<file path="src/rtl/uart_pkg.sv">
// Shared constants for the UART host register block: register addresses,
// LSR/IER/FCR bit positions and IIR codes.
package uart_pkg;
    localparam logic [2:0] ADDR_RBR_THR = 3'd0;
    localparam logic [2:0] ADDR_IER     = 3'd1;
    localparam logic [2:0] ADDR_IIR_FCR = 3'd2;
    localparam logic [2:0] ADDR_LCR     = 3'd3;
    localparam logic [2:0] ADDR_MCR     = 3'd4;
    localparam logic [2:0] ADDR_LSR     = 3'd5;
    localparam logic [2:0] ADDR_MSR     = 3'd6;
    localparam logic [2:0] ADDR_SCR     = 3'd7;

    localparam int LSR_DR   = 0;
    localparam int LSR_OE   = 1;
    localparam int LSR_PE   = 3;
    localparam int LSR_FE   = 4;
    localparam int LSR_THRE = 5;
    localparam int LSR_TEMT = 6;

    localparam int IER_ERBFI  = 0;
    localparam int FCR_RX_CLR = 1;
    localparam int FCR_TX_CLR = 2;
    localparam int LCR_DLAB   = 7;

    localparam logic [7:0] IIR_NONE = 8'h01;
    localparam logic [7:0] IIR_RDA  = 8'h04;
endpackage

</file>
<file path="src/rtl/uart_sync_fifo.sv">
// First-word-fall-through synchronous FIFO; full pushes and empty pops are
// dropped, and a clear overrides any push/pop in the same cycle.
module uart_sync_fifo #(
    parameter int DEPTH = 16,
    parameter int WIDTH = 8
) (
    input  logic             clk,
    input  logic             rst_n,
    input  logic             i_clr,
    input  logic             i_push,
    input  logic             i_pop,
    input  logic [WIDTH-1:0] i_wdata,
    output logic [WIDTH-1:0] o_rdata,
    output logic             o_empty,
    output logic             o_full
);
    localparam int PTR_W = $clog2(DEPTH);
    localparam int CNT_W = PTR_W + 1;

    logic [WIDTH-1:0] r_mem [DEPTH];
    logic [PTR_W-1:0] r_wr_ptr;
    logic [PTR_W-1:0] r_rd_ptr;
    logic [CNT_W-1:0] r_count;
    logic             w_push;
    logic             w_pop;

    assign o_empty = (r_count == '0);
    assign o_full  = (r_count == CNT_W'(DEPTH));
    assign w_push  = i_push && !o_full;
    assign w_pop   = i_pop && !o_empty;
    assign o_rdata = r_mem[r_rd_ptr];

    always_ff @(posedge clk or negedge rst_n) begin
        if (!rst_n) begin
            r_wr_ptr <= '0;
            r_rd_ptr <= '0;
            r_count  <= '0;
        end else if (i_clr) begin
            r_wr_ptr <= '0;
            r_rd_ptr <= '0;
            r_count  <= '0;
        end else begin
            if (w_push) r_wr_ptr <= r_wr_ptr + 1'b1;
            if (w_pop)  r_rd_ptr <= r_rd_ptr + 1'b1;
            case ({w_push, w_pop})
                2'b10:   r_count <= r_count + 1'b1;
                2'b01:   r_count <= r_count - 1'b1;
                default: r_count <= r_count;
            endcase
        end
    end

    always_ff @(posedge clk) begin
        if (w_push && !i_clr) r_mem[r_wr_ptr] <= i_wdata;
    end
endmodule

</file>
<file path="src/rtl/uart_host_regs.sv">
// CPU-facing UART front end: register decode, LSR/IIR status, TX/RX FIFOs
// and the divisor-driven tick16/baud_tick generator.
module uart_host_regs
    import uart_pkg::*;
#(
    parameter int FIFO_DEPTH = 16
) (
    input  logic       clk,
    input  logic       rst_n,
    input  logic       cs,
    input  logic       wr,
    input  logic [2:0] addr,
    input  logic [7:0] wdata,
    output logic [7:0] rdata,
    output logic       irq,
    output logic [7:0] lcr,
    output logic       baud_tick,
    output logic       tick16,
    input  logic       tx_pop,
    output logic [7:0] tx_data,
    output logic       tx_fifo_empty,
    input  logic       tx_idle,
    input  logic       rx_push,
    input  logic [7:0] rx_data,
    input  logic       frame_err,
    input  logic       parity_err
);
    logic [7:0]  r_dll, r_dlm, r_ier, r_lcr, r_mcr, r_scr;
    logic        r_oe;
    logic [15:0] r_div_cnt;
    logic [3:0]  r_tick_cnt;

    logic        w_dlab, w_wr, w_rd;
    logic        w_tx_push, w_rx_pop, w_rx_clr, w_tx_clr, w_div_wr;
    logic [15:0] w_divisor, w_div_new;
    logic [7:0]  w_rx_head, w_lsr, w_iir;
    logic        w_rx_empty, w_rx_full, w_dr, w_tx_full_unused;

    assign w_dlab    = r_lcr[LCR_DLAB];
    assign w_wr      = cs && wr;
    assign w_rd      = cs && !wr;
    assign w_tx_push = w_wr && (addr == ADDR_RBR_THR) && !w_dlab;
    assign w_rx_pop  = w_rd && (addr == ADDR_RBR_THR) && !w_dlab;
    assign w_rx_clr  = w_wr && (addr == ADDR_IIR_FCR) && wdata[FCR_RX_CLR];
    assign w_tx_clr  = w_wr && (addr == ADDR_IIR_FCR) && wdata[FCR_TX_CLR];
    assign w_div_wr  = w_wr && w_dlab && ((addr == ADDR_RBR_THR) || (addr == ADDR_IER));
    assign w_divisor = {r_dlm, r_dll};
    assign w_div_new = (addr == ADDR_IER) ? {wdata, r_dll} : {r_dlm, wdata};

    uart_sync_fifo #(.DEPTH(FIFO_DEPTH), .WIDTH(8)) u_rx_fifo (
        .clk(clk), .rst_n(rst_n), .i_clr(w_rx_clr), .i_push(rx_push), .i_pop(w_rx_pop),
        .i_wdata(rx_data), .o_rdata(w_rx_head), .o_empty(w_rx_empty), .o_full(w_rx_full)
    );

    uart_sync_fifo #(.DEPTH(FIFO_DEPTH), .WIDTH(8)) u_tx_fifo (
        .clk(clk), .rst_n(rst_n), .i_clr(w_tx_clr), .i_push(w_tx_push), .i_pop(tx_pop),
        .i_wdata(wdata), .o_rdata(tx_data), .o_empty(tx_fifo_empty), .o_full(w_tx_full_unused)
    );

    assign w_dr = !w_rx_empty;
    always_comb begin
        w_lsr           = 8'h00;
        w_lsr[LSR_DR]   = w_dr;
        w_lsr[LSR_OE]   = r_oe;
        w_lsr[LSR_PE]   = parity_err;
        w_lsr[LSR_FE]   = frame_err;
        w_lsr[LSR_THRE] = tx_fifo_empty;
        w_lsr[LSR_TEMT] = tx_fifo_empty && tx_idle;
    end
    assign irq   = r_ier[IER_ERBFI] && w_dr;
    assign w_iir = irq ? IIR_RDA : IIR_NONE;
    assign lcr   = r_lcr;

    always_comb begin
        rdata = 8'h00;
        case (addr)
            ADDR_RBR_THR: rdata = w_dlab ? r_dll : w_rx_head;
            ADDR_IER:     rdata = w_dlab ? r_dlm : r_ier;
            ADDR_IIR_FCR: rdata = w_iir;
            ADDR_LCR:     rdata = r_lcr;
            ADDR_MCR:     rdata = r_mcr;
            ADDR_LSR:     rdata = w_lsr;
            ADDR_MSR:     rdata = 8'h00;
            ADDR_SCR:     rdata = r_scr;
            default:      rdata = 8'h00;
        endcase
    end

    always_ff @(posedge clk or negedge rst_n) begin
        if (!rst_n) begin
            r_dll <= 8'h00;
            r_dlm <= 8'h00;
            r_ier <= 8'h00;
            r_lcr <= 8'h00;
            r_mcr <= 8'h00;
            r_scr <= 8'h00;
        end else if (w_wr) begin
            case (addr)
                ADDR_RBR_THR: if (w_dlab) r_dll <= wdata;
                ADDR_IER:     if (w_dlab) r_dlm <= wdata; else r_ier <= wdata;
                ADDR_LCR:     r_lcr <= wdata;
                ADDR_MCR:     r_mcr <= wdata;
                ADDR_SCR:     r_scr <= wdata;
                default:      ;
            endcase
        end
    end

    // A new overrun wins over a simultaneous LSR read so the event is not lost.
    always_ff @(posedge clk or negedge rst_n) begin
        if (!rst_n)                                r_oe <= 1'b0;
        else if (rx_push && w_rx_full)             r_oe <= 1'b1;
        else if (w_rd && (addr == ADDR_LSR))       r_oe <= 1'b0;
    end

    assign tick16    = (r_div_cnt == 16'd0) && (w_divisor != 16'd0);
    assign baud_tick = tick16 && (r_tick_cnt == 4'hF);

    always_ff @(posedge clk or negedge rst_n) begin
        if (!rst_n) begin
            r_div_cnt  <= 16'd0;
            r_tick_cnt <= 4'd0;
        end else if (w_div_wr) begin
            r_div_cnt  <= (w_div_new == 16'd0) ? 16'd0 : w_div_new - 16'd1;
            r_tick_cnt <= 4'd0;
        end else if (w_divisor != 16'd0) begin
            if (r_div_cnt == 16'd0) begin
                r_div_cnt  <= w_divisor - 16'd1;
                r_tick_cnt <= r_tick_cnt + 4'd1;
            end else begin
                r_div_cnt <= r_div_cnt - 16'd1;
            end
        end
    end
endmodule

</file>
<file path="config.mk">
export PLATFORM = asap7
export DESIGN_NAME = uart_host_regs
export DESIGN_NICKNAME = d
export VERILOG_FILES = /design/src/rtl/uart_pkg.sv /design/src/rtl/uart_sync_fifo.sv /design/src/rtl/uart_host_regs.sv
export SDC_FILE = /design/constraint.sdc
export NUM_CORES = 1
export LEC_CHECK = 0
export ABC_AREA = 1
export BUFFER_PORTS_ARGS = -buffer_cell BUFx2_ASAP7_75t_R
export CAP_MARGIN = 20
export CORE_UTILIZATION = 55
export CORNER = BC
export CTS_CLUSTER_SIZE = 30
export DETAILED_ROUTE_END_ITERATION = 7
export PLACE_DENSITY_LB_ADDON = 0.12
export SLEW_MARGIN = 20
export SYNTH_ARGS = -nofsm -noshare
export SYNTH_HDL_FRONTEND = slang
export SYNTH_SLANG_ARGS = --single-unit
</file>
<file path="constraint.sdc">
# times in ps, capacitances in fF
create_clock -name clk -period 810 [get_ports clk]
set_input_delay 121.5 -clock clk [delete_from_list [all_inputs] [get_ports clk]]
set_output_delay 121.5 -clock clk [all_outputs]
set_load 2 [all_outputs]
</file>
# Word-level counts from Yosys, hierarchy flattened
# Memory sizes are Yosys's and may differ from the RTL's.
# Cells that the tools add are included.
[op_classes] reduce_logical=54 mux=30 n_bitwise=1 n_addsub=12 eq_ne=14
[ops] operator="two-way mux 16 bit" n=5
[ops] operator="case mux 8 bit (8 select lines)" n=1
[ops] operator="subtractor 16 x 1 -> 16 bit, second input constant" n=3
[ops] operator="two-way mux 4 bit" n=11
[ops] operator="logical NOT 16 bit" n=2
[ops] operator="logical AND 1 bit" n=23
[ops] operator="adder 4 x 1 -> 4 bit, second input constant" n=5
[ops] operator="case mux 5 bit (2 select lines)" n=2
[ops] operator="two-way mux 8 bit" n=2
[ops] operator="nonzero test 16 bit" n=1
[ops] operator="nonzero test 2 bit" n=7
[ops] operator="equality test 3 bit, second input constant" n=4
[ops] operator="adder 5 x 1 -> 5 bit, second input constant" n=2
[ops] operator="equality test 5 bit, second input constant" n=2
[ops] operator="logical NOT 5 bit" n=2
[ops] operator="two-way mux 5 bit" n=2
[ops] operator="subtractor 5 x 1 -> 5 bit, second input constant" n=2
[ops] operator="AND reduction 3 bit" n=3
[ops] operator="logical NOT 1 bit" n=8
[ops] operator="AND reduction 2 bit" n=4
[ops] operator="equality test 3 x 2 -> 1 bit, second input constant" n=2
[ops] operator="two-way mux 1 bit" n=6
[ops] operator="nonzero test 3 bit" n=2
[ops] operator="equality test 2 x 1 -> 1 bit, second input constant" n=2
[ops] operator="7 further kinds" n=8
[totals] ram_bits=256 ff_bits=95 n_memories=2 in_bits=28
[memory_table] memory="u_rx_fifo.r_mem" depth=16 word_bits=8 rd=1 rd_clocked_by_memory_dff=0 wr=1 line="uart_sync_fifo.sv:20" source="logic [WIDTH-1:0] r_mem [DEPTH];"
[memory_table] memory="u_tx_fifo.r_mem" depth=16 word_bits=8 rd=1 rd_clocked_by_memory_dff=0 wr=1 line="uart_sync_fifo.sv:20"

# Logic depth before layout (Yosys ltp)
[depth] ltp_word=8 mapped_depth=15

# Cells and area by module
# Synthesis repeated with hierarchy kept, for this count alone.
[hier_totals] cells_unflattened=2349 hier_area_um2=295.143
[by_module_without_submodules] module="uart_sync_fifo at u_tx_fifo" instances=1 cells_per_inst=848 area_each_um2=106.842 seq_area_each_um2=42.253
[by_module_without_submodules] module="uart_sync_fifo at u_rx_fifo" instances=1 cells_per_inst=822 area_each_um2=104.743 seq_area_each_um2=42.253
[by_module_without_submodules] module="uart_host_regs" instances=1 cells_per_inst=679 area_each_um2=83.558 seq_area_each_um2=26.157

# Least setup slack after synthesis
# OpenSTA, ideal clock, no wires.
[synth_timing] path_type="in2out" startpoint="in addr[2]" endpoint="out rdata[1]" setup_slack_ps=381.6 t_arrival_ps=306.9 required_time_ps=688.5 stages=9 path_cell_list="BUFx6f -> BUFx3 -> BUFx2 -> AND3x1 -> BUFx2 -> NAND2x1 -> OA211x2 -> OA211x2 -> NAND2x1"
[synth_between] elab_chain_len=2 elab_cells_between_ends=9 classes_between="7 x eq/ne; 1 x mux; 1 x reduce/logical"
[synth_lines] element="start: declaration" line="uart_host_regs.sv:12" source="input logic [2:0] addr,"
[synth_lines] element="equality test 3 bit (tied with other cells)" line="uart_host_regs.sv:76" source="case (addr)"
[synth_lines] element="case mux 8 bit (8 select lines) *" line="uart_host_regs.sv:76"
[synth_lines] element="end: declaration" line="uart_host_regs.sv:14" source="output logic [7:0] rdata,"
# Every way passes the cells marked *; elsewhere a longest branch is shown, timed or not.

# Worst setup path after layout
[layout_timing] startpoint="reg u_rx_fifo.r_rd_ptr[0]" endpoint="out rdata[5]"
[layout_between] elab_chain_len=3
[layout_lines] element="start: declaration" line="uart_sync_fifo.sv:22" source="logic [PTR_W-1:0] r_rd_ptr;"
[layout_lines] element="start signal: assignment" line="uart_sync_fifo.sv:44" source="if (w_pop) r_rd_ptr <= r_rd_ptr + 1'b1;"
[layout_lines] element="memory (16 x 8 bit)"
[layout_lines] element="two-way mux 8 bit" line="uart_host_regs.sv:77" source="ADDR_RBR_THR: rdata = w_dlab ? r_dll : w_rx_head;"
[layout_lines] element="case mux 8 bit (8 select lines)" line="uart_host_regs.sv:76"
# No other way between the ends.

==> results_tabular.tex <==
\begin{tabular}{lr}
\hline
Metric & Value \\
\hline
\multicolumn{2}{l}{\textbf{Pwr}} \\
\quad Power share of the sequential group & around two fifths \\
\quad Switching portion of total power & 35.2\% \\
\quad Relative contribution of combinational cells to total power & 43.2\% \\
\quad Internal cell power & 1860 uW \\
\quad P\_sw & 1010 uW \\
\quad Leakage power & 0.159 uW \\
\quad Power per Cell Area & 10200 nW/um\^{}2 \\
\quad IR drop worst, VDD & 3.67 mV \\
\quad Relative contribution of the clock network to total power & 16.7\% \\
\multicolumn{2}{l}{\textbf{Floorplan}} \\
\quad Number of rows created at floorplan & 81 \\
\quad Core region area & between 400 and 500 um\^{}2 \\
\quad Die Width & 24.2 um \\
\quad Floorplan die height & 24.2 um \\
\quad Total die area & 585 um\^{}2 \\
\quad Initial Util & 55.9\% \\
\quad IO Count & 56 \\
\multicolumn{2}{l}{\textbf{Worst setup path}} \\
\quad Count of buffering cells on the critical path with inverters included & 4 \\
\quad Highest cell delay on the worst timing path & 107 ps \\
\quad Worst setup EP type & primary output \\
\quad Slowest cell on crit path & DFFASRHQNx1 \\
\quad Data arrival time of the critical path & $\sim$480 ps \\
\quad Cells along the critical path & INVx1 > BUFx3 > NOR2x1 > INVx1 > OA21x2 > OA21x2 > AO21x1 > OAI21x1 > OAI21x1 > NAND2x1 > BUFx2 \\
\quad CP Data Required Time & 689 ps \\
\quad Critical Setup Path Class & flip-flop to primary output \\
\quad Maximum fanout encountered on the critical timing path & 35 \\
\quad Kind of cell adding the most delay to the critical path & buffers and inverters \\
\quad CP Launch Type & flip-flop \\
\multicolumn{2}{l}{\textbf{Clock tree}} \\
\quad Number of buffers inserted during clock tree synthesis & 20 \\
\quad Total number of H-tree levels & 1 \\
\quad Clock slew at the register clock pins of the worst setup and hold paths & 15 ps \\
\quad CTS tree & built \\
\quad Max Root-Sink Buffers & 3 \\
\quad \# resized after CTS & 0 \\
\quad Number of sinks handled by clock tree synthesis & 351 \\
\quad Clock root buffer & BUFx8 \\
\quad Clock latency of the later-clocked register in the worst-skew pair & between 70 and 80 ps \\
\quad CTS Hold Buffers Added & 0 \\
\quad Number of setup buffers added after CTS & 0 \\
\multicolumn{2}{l}{\textbf{Route}} \\
\quad Antenna viol nets, final & 0 \\
\quad DR top layer & M5 \\
\quad Routed length on M3 & 2900 um \\
\quad DR iter-0 viols & 431 \\
\quad M2 Routed Length & 2360 um \\
\quad Routed wirelength normalized by instance count & between 2 and 3 um \\
\quad Vias per Instance & 7.94 \\
\quad Routed wire length & between 5000 and 6000 um \\
\quad DRC Markers & 0 \\
\quad Vias post-DR & 18.3k \\
\quad Detail Route M4 WL & 570 um \\
\quad Initial DRT Pass Iterations & 4 \\
\multicolumn{2}{l}{\textbf{STA}} \\
\quad Max-slew headroom at the worst pin & between 30\% and 40\% \\
\quad Final number of hold-violating endpoints & 0 \\
\quad Setup violation total in the final timing report & 0 \\
\quad Number of max-slew violations in the final report & 0 \\
\quad Final worst-path cycle share & 74.1\% \\
\quad RSZ-0062 raised after global routing & false \\
\quad Crit path time final & 601 ps \\
\quad Worst Skew & approximately 8 ps \\
\quad Highest clock rate & 1.67 GHz \\
\quad Transition time at the pin with the least slew margin & between 200 and 250 ps \\
\quad Setup TNS Final & 0 ps \\
\multicolumn{2}{l}{\textbf{Yosys}} \\
\quad Number of library cell types mapped by synthesis & 44 \\
\quad Synthesized flop and latch total & 351 \\
\quad Area of the mapped netlist & 271 um\^{}2 \\
\quad Async set or reset register ratio after synthesis & 27.1\% \\
\quad Most used flip-flop cell after synthesis & DFFHQNx1 \\
\quad Number of synthesis warnings & 1 \\
\quad Cell count after synthesis & 2080 \\
\quad Mean instance size in the synthesized netlist & 0.130 um\^{}2 \\
\quad Sequential area share after synthesis & 40.9\% \\
\multicolumn{2}{l}{\textbf{Job}} \\
\quad Max-capacitance violation count & 0 \\
\multicolumn{2}{l}{\textbf{Layout}} \\
\quad Proportion of layout cells with a drive suffix above 1 & 22.0\% \\
\quad Most frequent cells in the layout & NAND2x1, AO21x1, OA21x2 \\
\quad Most common cell after layout, fill and taps aside & NAND2x1 \\
\quad Number of standard cells in the layout, taps in and fillers out & 2303 \\
\quad Nets@finish & approximately 2.2k \\
\quad Area growth from synthesis to layout & 3.72\% \\
\quad Total inserted antenna cells & 0 \\
\multicolumn{2}{l}{\textbf{GRT}} \\
\quad Overall overflow remaining after global route & 0 \\
\quad Global-route usage over all layers & 12.0\% \\
\quad Pin count of the biggest net entering global routing & 69 \\
\quad Global-route wire length before repair & 9020 um \\
\quad Number of global-route vias before repair & 16.1k \\
\multicolumn{2}{l}{\textbf{Min path}} \\
\quad Hold Path Class & flip-flop to flip-flop \\
\multicolumn{2}{l}{\textbf{Placed design}} \\
\quad Weighted congestion reported at the end of routability-driven placement & a little over 0.6 \\
\quad Number of port buffers & 55 \\
\quad Half-perimeter wire length after placement & 4130 um \\
\quad Placed Instances & 2267 \\
\multicolumn{2}{l}{\textbf{Status}} \\
\quad Run status & completed \\
\hline
\end{tabular}
power groups by stage:
stage,logic [uW],clock network [uW],registers [uW]
floorplan,1130,0,1110
global placement,1220,0,1170
detailed placement,1230,0,1170
CTS,1230,483,1150
global route,1290,501,1160
finish,1240,479,1150
sequential cells by signal, summed over array words and instances, names as in the netlist, 5 cells and up:
name               count
u_rx_fifo.r_count      5
u_rx_fifo.r_mem      128
u_tx_fifo.r_mem      128
u_tx_fifo.r_count      5
r_div_cnt             16
r_scr                  8
r_dll                  8
r_dlm                  8
lcr                    8
r_mcr                  8
r_ier                  8
Yosys cell counts, types with 6 or more instances:
master / n / share of area (%)
XOR2x2: 14 / 0.83
AOI21x1: 53 / 2.3
OA221x2: 6 / 0.52
NOR3x1: 8 / 0.47
NAND2x2: 15 / 0.81
OA211x2: 30 / 1.3
OR3x1: 9 / 0.29
BUFx2: 88 / 2.4
NAND3x1: 14 / 0.83
DFFHQNx1: 256 / 28
AO221x1: 14 / 0.75
AO32x1: 7 / 0.30
AND4x1: 7 / 0.26
NOR2x1: 201 / 6.5
AO21x1: 301 / 9.7
DFFASRHQNx1: 95 / 13
OR4x1: 8 / 0.30
INVx1: 161 / 2.6
INVx2: 8 / 0.17
OA21x2: 262 / 9.9
AND3x1: 52 / 1.7
OAI21x1: 63 / 2.7
BUFx3: 30 / 0.97
NAND2x1: 306 / 9.9
AND2x2: 23 / 0.74
cells by family (layout without fill, tap and decap cells):
family	Yosys count	after routing	synth area share [%]
flops	351	351	40.9
xor+xnor	19	19	1.13
other cells	1	95	0.0162
fa+ha+maj	4	4	0.301
compound gates	751	751	28.4
buf+inv	300	267	6.83
simple gates	654	654	22.5
layout make-up:
type                    count  area, um^2
clock buffers              30        7.14
tie cells                  95        4.16
flip-flops and latches    351         111
clock inverters             6       0.467
inverters                 173        7.86
well taps                 162        4.72
multi-input cells        1428         142
fillers                  2575         203
repair buffers             58        4.27
final timing paths:
kind,slack [ps],end,depth (start not counted),from
max,209,rdata[5],11,u_rx_fifo.r_rd_ptr[0]$_DFFE_PN0P_
min,36,u_tx_fifo.r_mem[9][7]$_DFFE_PP_,1,u_tx_fifo.r_mem[9][7]$_DFFE_PP_
max reg2reg,309,r_div_cnt[14]$_DFFE_PN0P_,8,lcr[7]$_DFFE_PN0P_
min reg2reg,36,u_tx_fifo.r_mem[9][7]$_DFFE_PP_,1,u_tx_fifo.r_mem[9][7]$_DFFE_PP_
max in group asynchronous,626,r_div_cnt[6]$_DFFE_PN0P_,2,rst_n
min in group asynchronous,67,u_tx_fifo.r_wr_ptr[1]$_DFFE_PN0P_,1,rst_n
worst reg2reg max path, stage delays in order, from the launching register on:
cell and delay, ps:
DFFASRHQNx1 120, INVx1 78, AND3x1 39, NAND2x1 42, AND2x2 71, INVx1 91
AO31x2 28, AOI21x1 8, AOI21x1 10
stage by stage:
step           area (um^2)  util, %  worst slack, ps  power [uW]  hold slack (ps)
6_report               281     58.0              209        2870             35.5
5_1_grt                281     58.0              195        2950             36.5
4_1_cts                281     58.0              213        2870             35.6
3_5_place_dp           273     56.4              276        2400             35.4
3_3_place_gp           273     56.4              280        2390             34.9
2_1_floorplan          275        -              382        2240             34.0
layer usage:
layer / up-vias / global-route usage (%)
M1: 6913 / -
M2: 10300 / 30.2
M3: 1007 / 24.6
M4: 79 / 2.26
M5: 0 / 1.57
M6: 0 / 0
M7: - / 0
No activity file was read; power rests on OpenSTA's default activity.
